**config.mk**
```make
export PLATFORM = asap7
export DESIGN_NAME = vram_write_arbiter
export DESIGN_NICKNAME = d
export VERILOG_FILES = /design/src/rtl/vram_write_arbiter.sv
export SDC_FILE = /design/constraint.sdc
export NUM_CORES = 1
export LEC_CHECK = 0
export ABC_CLOCK_PERIOD_IN_PS = 280
export BUFFER_PORTS_ARGS = -buffer_cell BUFx2_ASAP7_75t_R
export CAP_MARGIN = 20
export CORE_MARGIN = 2.5
export CORE_UTILIZATION = 59
export CORNER = BC
export DETAILED_ROUTE_END_ITERATION = 16
export GPL_ROUTABILITY_DRIVEN = 0
export PLACE_DENSITY_LB_ADDON = 0.25
export SLEW_MARGIN = 40
export SYNTH_ARGS = -nofsm -noshare
export SYNTH_HDL_FRONTEND = slang
export SYNTH_SLANG_ARGS = --single-unit
export TNS_END_PERCENT = 100
```
**constraint.sdc**
```tcl
# times in ps, capacitances in fF
create_clock -name clk -period 280 [get_ports clk]
set_input_delay 14 -clock clk [delete_from_list [all_inputs] [get_ports clk]]
set_output_delay 14 -clock clk [all_outputs]
set_load 3 [all_outputs]
```
**src/rtl/vram_write_arbiter.sv**
```systemverilog
// Single-port VRAM write arbiter: CPU writes are queued in a small FIFO, engine beats
// use req/gnt, and a burst limiter guarantees the CPU a slot during long engine runs.
module vram_write_arbiter #(
  parameter int          FIFO_DEPTH    = 4,
  parameter int          ENG_BURST_MAX = 8,
  parameter logic [15:0] IDLE_ADDR     = 16'h8000
) (
  input  logic                          clk,
  input  logic                          rst,
  input  logic                          cpu_wr_valid,
  input  logic [14:0]                   cpu_wr_addr,
  input  logic [7:0]                    cpu_wr_data,
  output logic                          cpu_wr_ready,
  output logic                          cpu_overflow,
  output logic [$clog2(FIFO_DEPTH):0]   fifo_level,
  input  logic                          eng_req,
  input  logic [14:0]                   eng_addr,
  input  logic [7:0]                    eng_data,
  output logic                          eng_gnt,
  output logic [15:0]                   vram_write_address,
  output logic [7:0]                    vram_write_data
);
  localparam int PW = $clog2(FIFO_DEPTH);
  localparam int LW = PW + 1;
  localparam int BW = $clog2(ENG_BURST_MAX + 1);

  typedef struct packed {
    logic [14:0] addr;
    logic [7:0]  data;
  } wr_beat_t;

  wr_beat_t        mem [FIFO_DEPTH];
  logic [PW-1:0]   wr_ptr, rd_ptr;
  logic [LW-1:0]   level;
  logic [BW-1:0]   burst_cnt;

  logic full, cpu_pend, push, burst_max, eng_win, cpu_win;
  wr_beat_t head;

  assign full      = (level == LW'(FIFO_DEPTH));
  assign cpu_pend  = (level != '0);
  assign push      = cpu_wr_valid && !full;
  assign burst_max = (burst_cnt == BW'(ENG_BURST_MAX));
  // Engine has priority until it has used up its burst allowance against a waiting CPU.
  assign eng_win   = eng_req && !(cpu_pend && burst_max);
  assign cpu_win   = cpu_pend && !eng_win;
  assign head      = mem[rd_ptr];

  assign cpu_wr_ready = !full;
  assign eng_gnt      = eng_win;
  assign fifo_level   = level;

  // Storage needs no reset; level/pointers define validity.
  always_ff @(posedge clk) begin
    if (push) mem[wr_ptr] <= '{addr: cpu_wr_addr, data: cpu_wr_data};
  end

  always_ff @(posedge clk or posedge rst) begin
    if (rst) begin
      wr_ptr <= '0;
      rd_ptr <= '0;
      level  <= '0;
    end else begin
      if (push)    wr_ptr <= wr_ptr + PW'(1);
      if (cpu_win) rd_ptr <= rd_ptr + PW'(1);
      level <= level + LW'(push) - LW'(cpu_win);
    end
  end

  always_ff @(posedge clk or posedge rst) begin
    if (rst) begin
      burst_cnt <= '0;
    end else if (cpu_win || !cpu_pend) begin
      burst_cnt <= '0;
    end else if (eng_win && !burst_max) begin
      burst_cnt <= burst_cnt + BW'(1);
    end
  end

  always_ff @(posedge clk or posedge rst) begin
    if (rst) cpu_overflow <= 1'b0;
    else if (cpu_wr_valid && full) cpu_overflow <= 1'b1;
  end

  // Registered write port; data holds when idle so only the address marks validity.
  always_ff @(posedge clk or posedge rst) begin
    if (rst) begin
      vram_write_address <= IDLE_ADDR;
      vram_write_data    <= 8'h00;
    end else if (eng_win) begin
      vram_write_address <= {1'b0, eng_addr};
      vram_write_data    <= eng_data;
    end else if (cpu_win) begin
      vram_write_address <= {1'b0, head.addr};
      vram_write_data    <= head.data;
    end else begin
      vram_write_address <= IDLE_ADDR;
    end
  end

endmodule
```
# After elaboration in Yosys (flattened, before gate mapping)
# Memories as Yosys holds them, arrays and structs flattened.
# Index checks and enable logic that the tools add are counted.
# word_totals
register_bits,36
mem_bits_rw,92
inputBits,50
output_inout_bits,30
word_cells,38
memories,1
# mem_list
name,words,width,read_ports,rd_ports_with_merged_regs,write_ports,line,rtl
mem,4,23,1,0,1,32,wr_beat_t mem [FIFO_DEPTH];
# classes
addsub,5
n_eq_ne,2
mux,8
reduce_logical,15
# op_table
op,count
2-to-1 mux 16 bit,2
2-to-1 mux 8 bit,2
2-to-1 mux 4 bit,2
logical AND 1 bit,6
zero test 1 bit,5
"adder 2 x 1 -> 2 bit, second input constant",2
"adder 4 x 1 -> 4 bit, second input constant",1
"== test 4 bit, second input constant",1
nonzero test 2 bit,2
adder 3 x 1 -> 3 bit,1
"== test 3 bit, second input constant",1
nonzero test 3 bit,1
subtractor 3 x 1 -> 3 bit,1
2-to-1 mux 1 bit,2
logical OR 1 bit,1

# Longest topological paths before layout
# Gate-level depths: netlist of run 1.
# logic_depth
depth_word,8
ltp_mapped,8
ltp_nobuf,7

# Least setup slack after synthesis of run 1
# Ideal clock, no wire load.
# synth_timing
path_kind,reg2reg
from,reg burst_cnt[1]
to,reg level[2] (netlist: fifo_level[2])
setup_time_ps,14.7
arrival_ps,215.3
required_ps,265.3
slack_ps,50.0
stages_incl_launch_ff,9
path_buffers,2
synth_period_minus_slack_ps,230.0
path_cell_list,DFFASRHQNx1 -> AND2x2 -> AO31x2 -> BUFx2 -> BUFx2 -> AND2x2 -> FAx1 -> XNOR2x2 -> XNOR2x2
# synth_via
elab_chain_len,7
# synth_lines
element,line,rtl
start: declaration,35,logic [BW-1:0] burst_cnt;
start signal: assignment,76,burst_cnt <= burst_cnt + BW'(1);
== test 4 bit,43,assign burst_max = (burst_cnt == BW'(ENG_BURST_MAX));
logical AND 1 bit,45,assign eng_win = eng_req && !(cpu_pend && burst_max);
zero test 1 bit,45,
logical AND 1 bit,45,
zero test 1 bit,46,assign cpu_win = cpu_pend && !eng_win;
logical AND 1 bit,46,
subtractor 3 x 1 -> 3 bit,66,level <= level + LW'(push) - LW'(cpu_win);
end signal: assignment,66,
end: declaration,34,logic [LW-1:0] level;
# No other way between the ends.
# A chain may end at the register's enable or synchronous reset.

# Worst setup path after layout of run 1
# layout_timing
from,reg level[0] (netlist: fifo_level[0])
to,out eng_gnt
# layout_via
elab_chain_len,4
# layout_lines
element,line,rtl
nonzero test 3 bit,41,assign cpu_pend = (level != '0);
logical AND 1 bit,45,
zero test 1 bit,45,
logical AND 1 bit,45,
end: declaration,19,"output logic eng_gnt,"
# No other way between the ends.

==> results.md, run 1 <==
* Unrepaired setup endpoints after global routing: no
* Share of layout cells above drive strength 1 at 43.7%
* Synth-to-Final Area Change at 26.2%
* Non-Filler Instances at 1023
* Ys async rst share at 28.1%
* Initial Utilization at 61.3%
* Req. time, crit path at 266 ps
* Synth top area share at 30.2%
* Worst min path class: input port to asynchronous set/reset pin
* Primary FF master, synth: DFFHQNx1
* Most common library cells after synthesis: 92 x DFFHQNx1, 86 x AO21x1, 86 x INVx1
* Nets at 975
* Slowest CP cell: DFFASRHQNx1
* Power Dens Cells at 37100 nW/um^2
* Number of max-cap violations at 0
* Simple-Gate Fraction of Synth Area at 12.5%
* Die Wd at 17.3 um
* Flops & latches, synth at 128
* Diodes inserted at 0
* Seq/Total Area, Yosys at 45.5%
* Worst Setup SP: fifo_level[0]
* Peak supply drop at 9.34 mV
* Core Util, Final at 77.4%
* Largest net degree at the start of global routing at 47
* First drt pass iteration count at 4
* Fmax at 3.96 GHz
* Tightest Pin Transition at 155 ps
* Critical Path End: eng_gnt
* Drt first-iter violations at 200
* H-tree levels at 4
* Relative slew slack at 51.7%
* Synth cell types at 34
* Total Wirelength at 2060 um
* Synthesized cell area at 88.9 um^2
* Skew-Pair Late Insertion Delay at 61 ps
* Post-synthesis compound-gate area fraction at 29.5%
* Main combinational cell family by area after synthesis: compound AO/OA/AOI/OAI gates
* Final Skew at 3.74 ps
* Post-layout min period at 252 ps
* Crit-path cells: AND3x1 -> BUFx3 -> OA21x2 -> BUFx2
* Vias in the first global route at 6454
* First-pass GRT wire length at 3220 um
* FF-to-FF path depth at 7
* Gate Count Post-Synth at 653
* Placeable Area at 145 um^2
* Worst reg2reg path endpoint: fifo_level[2]
* Crit end category: primary output
* Root buf cell: BUFx4
* Outcome: completed
* Total Die Area at 298 um^2
* Antenna-violating nets left at 0
* Dpl hpwl at 1300 um
* Routed WL per cell at 2.01 um
* Placed inst area at 94.9 um^2
* R2R setup slack at 38 ps
* Sink Count at 128
* Post-CTS sizing at 0
* Vias at 7016
* CTS tree: done
* Clock transition at path regs at 11 ps
* Die Y at 17.3 um
* Max clock buf depth at 2
* Num CTS Buffers at 17
* Filler instances at 652
* Placed cell count at 818
* Vias/cell at 6.86
* Critical Path AT at 238 ps
* Site Rows at 44
* Worst reg2reg startpoint: burst_cnt[1]
* Post-synthesis cell type with the largest combined area: DFFHQNx1
* Critical Path Max Stage Delay at 58 ps
* Top-count cell post-synth: DFFHQNx1
* Leakage power at 61.0 nW
* Area contributors post-synth: DFFHQNx1 30%, DFFASRHQNx1 15%, AO21x1 8.5%
* All-Layer GR Usage at 8.23%
* Fin. Hold Viols at 0
* Finished layout cell area at 112 um^2
* # DRC at 0
* Largest fanout on the critical path at 24
* CP Class: flip-flop to primary output
* Startpoint types: flip-flop
* Tcrit/Tclk final at 90.1%
* Synthesized-area fraction occupied by adder cells at 0.230%
* XOR/XNOR Fraction of Synth Area at 1.44%
* Number of buffers added on ports at 79
* Setup violators final at 0
* IO Pins at 80
* Yosys Warn Count at 1
* Slew Viols, Final at 0
* Global route overflow at 0
* Design Power at 4.16 mW
* Synth Area per Inst at 0.136 um^2
* Setup_tns at 0 ps
[metal layers]
metal  track usage (%)  wire length, um
M5                2.89               78
M7                   0                0
M3                16.3             1010
M6                   0                0
M4                2.20              224
M2                18.5              750
[through the flow]
| step | worst slack (ps) | hold slack (ps) |
|---|---|---|
| 2_1_floorplan | 50.0 | 12.8 |
| 3_3_place_gp | 50.5 | 28.2 |
| 3_5_place_dp | 45.8 | 28.0 |
| 4_1_cts | 29.1 | -0.710 |
| 5_1_grt | 20.0 | 0.239 |
| 6_report | 27.7 | 0.248 |
[layout by cell type (no fill, tap or decap), types with 2 or more instances in the layout]
cell / n
AO221x1: 9
OAI21x1: 17
BUFx2: 263
AO32x1: 15
NOR2x1: 2
OA21x2: 9
AND3x1: 52
INVx1: 87
DFFHQNx1: 92
OA211x2: 41
AO21x2: 21
XNOR2x2: 7
BUFx3: 11
OR3x1: 9
BUFx6f: 5
NAND2x1: 34
DFFASRHQNx1: 36
BUFx10: 16
INVx2: 3
AO21x1: 86
TIEHIx1: 36
AOI21x1: 48
OR2x2: 17
AND2x2: 8
[critical path, delay by kind of cell, from the launching register on]
| kind | cells | cell delay, ps |
|---|---|---|
| DFF | 1 | 58 |
| buffers and inverters | 2 | 48 |
| AOI/OAI and AO/OA | 1 | 40 |
| and+or+nand+nor | 1 | 28 |
[kinds of logic (layout without fill, tap and decap cells)]
group	count (synthesis)	in the layout
compound gates	247	247
xor+xnor	8	8
fa+ha+maj	1	1
buf+inv	143	390
flops	128	128
other cells	1	36
simple gates	125	125
[sequential cells by signal (all words and copies together) (netlist names)]
signal and flops:
fifo_level 3, cpu_overflow 1, vram_write_data 8, wr_ptr 2, vram_write_address 16, rd_ptr 2
burst_cnt 4, mem 92
[area by class of cell]
type / count / area [um^2] / share of cell area (%)
clock inverter: 2 / 0.117 / 0.104
timing repair buffer: 270 / 20.2 / 18.0
tie: 36 / 1.57 / 1.40
clock buffer: 28 / 4.37 / 3.90
inverter: 90 / 4.04 / 3.60
sequential: 128 / 40.5 / 36.1
multi-input combinational: 381 / 38.8 / 34.6
tap: 88 / 2.57 / 2.29
[repair_timing]
item	4_1_cts	5_1_grt
hold buffers	170	5
hold endpoints to repair	142	5
setup buffers	0	0
[report_power, final]
part	total (mW)	internal [mW]	switching [mW]	leakage [nW]
sequential	1.50	1.27	0.236	18.5
combinational	1.98	0.998	0.986	38.5
clock	0.671	0.413	0.258	3.98
total	4.16	2.68	1.48	61.0
[how the worst min path moves through the flow]
| stage | startpoint | end | slack, ps |
|---|---|---|---|
| after detailed placement | eng_addr[10] | vram_write_address[10] | 28 |
| after CTS | eng_addr[9] | vram_write_address[9] | -0.7 |
| final | rst | vram_write_address[8] | 0.2 |
| after floorplan | eng_req | burst_cnt[1] | 13 |
| after global placement | eng_addr[0] | vram_write_address[0] | 28 |
| after global routing | eng_addr[1] | vram_write_address[1] | 0.2 |
Note: power is estimated with default switching activity, not from simulation.
==> run 2, diff against run 1 <==
- CORE_MARGIN: 2.5 -> default
==> results.md, run 2 (same netlist as run 1, synthesis figures left out) <==
* CTS tree: done
* First-pass GRT wire length at 3060 um (-5.0%)
* # DRC at 0 (unchanged)
* Site Rows at 45 (+2.3%)
* Synth-to-Final Area Change at 27.5%
* Die Y at 14.3 um (-17%)
* Setup bufs post-CTS at 0 (unchanged)
* First drt pass iteration count at 4 (unchanged)
* Largest fanout on the critical path at 24 (unchanged)
* Share of layout cells above drive strength 1 at 43.9% (+0.17 points)
* Commonest non-fill, non-tap cell in the layout: BUFx2
* Reg power frac at 34.7% (-1.4 points)
* Critical Path Max Stage Delay at 57 ps (about the same)
* Nets at 974 (-0.10%)
* Number of buffers added on ports at 79 (unchanged)
* All-Layer GR Usage at 11.5% (+3.3 points)
* Post-CTS sizing at 0 (unchanged)
* Post-layout min period at 253 ps (+1.03 ps)
* CP top delay family: flip-flops
* Sink Count at 128 (unchanged)
* Relative slew slack at 64.0% (+12 points)
* Buf+Inv Stages, Crit Path at 2 (unchanged)
* Hold path startpoint: eng_addr[2]
* Combinational share of power at 45.8% (-1.9 points)
* Worst min path class: input port to flip-flop
* Unrepaired setup endpoints after global routing: no
* Req. time, crit path at 266 ps (about the same)
* Slew Viols, Final at 0 (unchanged)
* Fmax at 3.95 GHz (-0.41%)
* Outcome: completed
* Worst Setup SP: fifo_level[0]
* Most frequent cells in the layout: 258 x BUFx2, 92 x DFFHQNx1, 86 x INVx1, 86 x AO21x1, 52 x AND3x1
* Fin. Hold Viols at 0 (unchanged)
* Num CTS Buffers at 17 (unchanged)
* Vias/cell at 6.80 (-0.88%)
* Global route overflow at 0 (unchanged)
* Vias in the first global route at 6385 (-1.1%)
* P_sw at 1.48 mW (+0.11%)
* P_int at 2.83 mW (+5.7%)
* Placed inst area at 94.7 um^2 (-0.22%)
* Finished layout cell area at 113 um^2 (+1.1%)
* Final Skew at 3.40 ps (-0.342 ps)
* Biggest regs: mem x92, vram_write_address x16, vram_write_data x8
* Most flop-heavy register: mem
* Total Die Area at 204 um^2 (-32%)
* Skew-Pair Late Insertion Delay at 61 ps (about the same)
* IO Pins at 80 (unchanged)
* Drt first-iter violations at 150 (-25%)
* Tightest Pin Transition at 115 ps (-39.3 ps)
* Total Wirelength at 1910 um (-7.0%)
* Power Dens Cells at 38000 nW/um^2 (+2.6%)
* H-tree levels at 4 (unchanged)
* Crit-path cells: AND3x1 -> BUFx3 -> OA21x2 -> BUFx2
* Clock transition at path regs at 11 ps (about the same)
* Routed WL per cell at 1.87 um (-7.3%)
* Worst reg2reg startpoint: burst_cnt[1]
* Max reg flops at 92 (unchanged)
* Crit end category: primary output
* Startpoint types: flip-flop
* Largest net degree at the start of global routing at 50 (+6.4%)
* Die Wd at 14.3 um (-17%)
* Setup_tns at 0 ps (unchanged)
* Placeable Area at 148 um^2 (+2.3%)
* Initial Utilization at 60.0% (-1.4 points)
* Setup violators final at 0 (unchanged)
* Leakage power at 62.2 nW (+2.0%)
* Slowest CP cell: DFFASRHQNx1
* Filler instances at 689 (+5.7%)
* Tcrit/Tclk final at 90.5% (+0.37 points)
* Antenna-violating nets left at 0 (unchanged)
* Number of max-cap violations at 0 (unchanged)
* Peak supply drop at 10.5 mV (+12%)
* Switching share of total power at 34.4% (-1.2 points)
* Diodes inserted at 0 (unchanged)
* Root buf cell: BUFx4
* Vias at 6975 (-0.58%)
* Dpl hpwl at 1160 um (-11%)
* CP Class: flip-flop to primary output
* Critical Path AT at 239 ps (about the same)
* Max clock buf depth at 2 (unchanged)
* Clock share of power at 19.5% (+3.4 points)
==> run 2: changes by cell type in the layout (fill, tap and decap cells not counted) <==
cell,previous run,this run
BUFx12,1,6
BUFx2,263,258
BUFx8,0,5
BUFx6f,5,2
BUFx3,11,13
BUFx4f,1,0
INVx1,87,86
INVx3,1,0
==> run 2: worst reg2reg max path, delay by kind of cell, from the launching register on <==
family | cells | stage delay (ps)
simple gates | 2 | 34
flops | 1 | 51
fa+ha+maj | 1 | 19
compound gates | 2 | 73
xor+xnor | 2 | 48
==> run 2: what timing repair did <==
| item | 4_1_cts | 5_1_grt |
|---|---|---|
| hold buffers | 171 | 4 |
| endpoints found under the setup margin | 0 | 0 |
| hold endpoints to repair | 156 | 4 |
==> run 2: final cells by class <==
class	instances	area, um^2	area share (%)
multi-input combinational	381	38.8	34.2
timing repair buffer	269	19.9	17.6
tie	36	1.57	1.39
tap	90	2.62	2.31
inverter	90	4.04	3.56
sequential	128	40.5	35.7
clock buffer	32	5.93	5.23
==> run 2: stage by stage <==
step | setup slack [ps] | total power [mW] | utilization [%] | cells | hold WS, ps
after floorplan | 50.0 | 3.15 | - | 688 | 12.8
after global placement | 49.5 | 3.26 | 63.9 | 819 | 28.2
after detailed placement | 44.8 | 3.28 | 63.9 | 819 | 28.1
after CTS | 29.4 | 4.30 | 76.3 | 1022 | -0.632
after global routing | 21.1 | 4.43 | 76.5 | 1026 | 0.0353
final | 26.6 | 4.31 | 76.5 | 1026 | 1.62
==> run 2: worst paths after layout <==
path                                               end  slack [ps]  cells past startpoint
max in group asynchronous       vram_write_address[15]         238                      5
worst max register to register           fifo_level[2]          40                      7
min in group asynchronous        vram_write_address[1]           3                      5
worst max-delay path                           eng_gnt          27                      4
worst min register to register            cpu_overflow          39                      1
worst min-delay path             vram_write_address[2]           2                      5
==> run 2: power by group through the flow <==
stage               combinational [mW]  sequential, mW  clock, mW
finish                            1.97            1.49      0.842
global route                      2.05            1.51      0.867
CTS                               1.95            1.49      0.847
detailed placement                1.77            1.51          0
global placement                  1.75            1.50          0
floorplan                         1.67            1.48          0
==> run 2: routing by layer <==
| layer | part of all wire [%] | vias to the layer above | wire length, um | track usage [%] |
|---|---|---|---|---|
| M1 | - | 2729 | - | - |
| M2 | 37 | 3703 | 701 | 26.3 |
| M3 | 49 | 483 | 939 | 22.8 |
| M4 | 11 | 60 | 207 | 3.06 |
| M5 | 3.4 | 0 | 66 | 3.89 |
| M6 | 0 | 0 | 0 | 0 |
| M7 | 0 | - | 0 | 0 |
==> run 3, diff against run 2 <==
- ABC_CLOCK_PERIOD_IN_PS: 280 -> 250
- clock period: 280 -> 250 ps (I/O delays scaled with it)
==> results.md, run 3 (same netlist as run 1, synthesis figures left out) <==
* First drt pass iteration count at 4 (unchanged)
* Initial Utilization at 60.0% (unchanged)
* Unrepaired setup endpoints after global routing: no
* Critical Path AT at 228 ps (-11 ps)
* Worst hold margin at 2.84 ps (+1.23 ps)
* Total Wirelength at 1970 um (+2.7%)
* Global route overflow at 0 (unchanged)
* Number of max-cap violations at 0 (unchanged)
* Skew-Pair Late Insertion Delay at 61 ps (about the same)
* Site Rows at 45 (unchanged)
* Antenna-violating nets left at 0 (unchanged)
* Outcome: completed
* Post-route M2 wirelength at 702 um (+0.14%)
* Max reg flops at 92 (unchanged)
* Most flop-heavy register: mem
* Peak supply drop at 12.6 mV (+21%)
* WL M4 at 234 um (+13%)
* Fin. Hold Viols at 0 (unchanged)
* All-Layer GR Usage at 12.0% (+0.51 points)
* Root buf cell: BUFx4
* Die Wd at 14.3 um (unchanged)
* Synth-to-Final Area Change at 27.5% (about the same)
* Diodes inserted at 0 (unchanged)
* Nets at 984 (+1.0%)
* Clock share of power at 17.0% (-2.5 points)
* CTS tree: done
* P_int at 3.02 mW (+6.7%)
* Startpoint types: flip-flop
* Total Die Area at 204 um^2 (unchanged)
* FF-to-FF path depth at 5 (-2)
* Clock transition at path regs at 11 ps (about the same)
* Setup_tns at 0 ps (unchanged)
* Relative slew slack at 58.9% (-5.1 points)
* Largest net degree at the start of global routing at 50 (unchanged)
* Reg area at 40.5 um^2 (unchanged)
* Leakage power at 61.9 nW (-0.59%)
* Vias at 7230 (+3.7%)
* Placed cell count at 819 (unchanged)
* Crit end category: primary output
* IO Pins at 80 (unchanged)
* Sink Count at 128 (unchanged)
* Share of layout cells above drive strength 1 at 44.5% (+0.59 points)
* Die Y at 14.3 um (unchanged)
* Area of the multi-input gates at 38.9 um^2 (+0.26%)
* # DRC at 0 (unchanged)
* Tightest Pin Transition at 132 ps (+16.3 ps)
* H-tree levels at 4 (unchanged)
* Number of buffers added on ports at 79 (unchanged)
* Filler instances at 702 (+1.9%)
* Vias/cell at 6.98 (+2.7%)
* Switching share of total power at 35.7% (+1.4 points)
* M3 wire length at 966 um (+2.9%)
* Num CTS Buffers at 17 (unchanged)
* Largest fanout on the critical path at 12 (-50%)
* Dpl hpwl at 1170 um (+0.79%)
* Post-CTS sizing at 0 (unchanged)
* Vias in the first global route at 6599 (+3.4%)
* Req. time, crit path at 238 ps (-29 ps)
* Design Power at 4.70 mW (+9.0%)
* Setup violators final at 0 (unchanged)
* Final Skew at 3.17 ps (-0.222 ps)
* Max clock buf depth at 2 (unchanged)
* Combinational share of power at 47.4% (+1.6 points)
* Power Dens Cells at 41500 nW/um^2 (+9.1%)
* Worst min path class: input port to flip-flop
* Reg power frac at 35.5% (+0.8 points)
* P_sw at 1.68 mW (+13%)
* Placeable Area at 148 um^2 (unchanged)
* Drt first-iter violations at 199 (+33%)
* Routed WL per cell at 1.90 um (+1.7%)
* Fmax at 4.15 GHz
* Commonest non-fill, non-tap cell in the layout: BUFx2
* WHS Path Cells at 4 (-1)
* Tcrit/Tclk final at 96.3%
* Setup bufs post-CTS at 0 (unchanged)
* Finished layout cell area at 113 um^2 (about the same)
* Biggest regs: mem x92, vram_write_address x16, vram_write_data x8
* Non-Filler Instances at 1036 (+0.97%)
* Slew Viols, Final at 0 (unchanged)
* CP Class: flip-flop to primary output
* First-pass GRT wire length at 3190 um (+4.2%)
* Most frequent cells in the layout: 266 x BUFx2, 92 x DFFHQNx1, 86 x INVx1, 86 x AO21x1, 52 x AND3x1
* Post-layout min period at 241 ps
* Placed inst area at 94.9 um^2 (+0.18%)
-- run 3: metal layers --
| metal | part of all wire, % | GRT usage, % | up-vias |
|---|---|---|---|
| M7 | 0 | 0 | - |
| M6 | 0 | 0 | 0 |
| M5 | 3.2 | 3.89 | 0 |
| M4 | 12 | 2.96 | 64 |
| M3 | 49 | 23.3 | 554 |
| M2 | 36 | 28.5 | 3861 |
| M1 | - | - | 2751 |
-- run 3: critical path, stage by stage (launching register included) --
cell	delay [ps]
DFFASRHQNx1	58
AND3x1	29
BUFx3	23
OA21x2	32
BUFx2	22
-- run 3: worst paths after layout --
path                                     from                     to  slack (ps)
worst max-delay path            fifo_level[2]                eng_gnt           9
worst min register to register   cpu_overflow           cpu_overflow          38
min in group asynchronous                 rst  vram_write_address[0]           7
worst min-delay path             cpu_wr_valid              wr_ptr[0]           3
max in group asynchronous                 rst  vram_write_address[6]         169
worst max register to register  fifo_level[0]              mem[1][6]          28
-- run 3: power by group through the flow --
stage / Clock [mW] / Sequential, mW / Combinational [mW]
2_1_floorplan: 0 / 1.66 / 1.87
3_3_place_gp: 0 / 1.68 / 1.97
3_5_place_dp: 0 / 1.69 / 1.99
4_1_cts: 0.803 / 1.67 / 2.20
5_1_grt: 0.829 / 1.69 / 2.33
6_report: 0.801 / 1.67 / 2.23
-- run 3: final cells by class --
type,count,share of cell area (%)
multi-input combinational,382,34.3
sequential,128,35.7
clock buffer,28,4.08
inverter,90,3.56
tie,36,1.39
timing repair buffer,278,18.3
clock inverter,4,0.257
tap,90,2.32
-- run 3: per-stage QoR --
step	util (%)	worst slack, ps
floorplan	-	20.0
global placement	64.0	42.1
detailed placement	64.0	36.8
CTS	75.8	9.78
global route	76.4	3.75
finish	76.4	9.18
-- run 3: timing repair --
action | 4_1_cts | 5_1_grt
setup endpoints to repair | 1 | 0
hold buffers | 171 | 13
endpoints found under the hold margin | 140 | 13
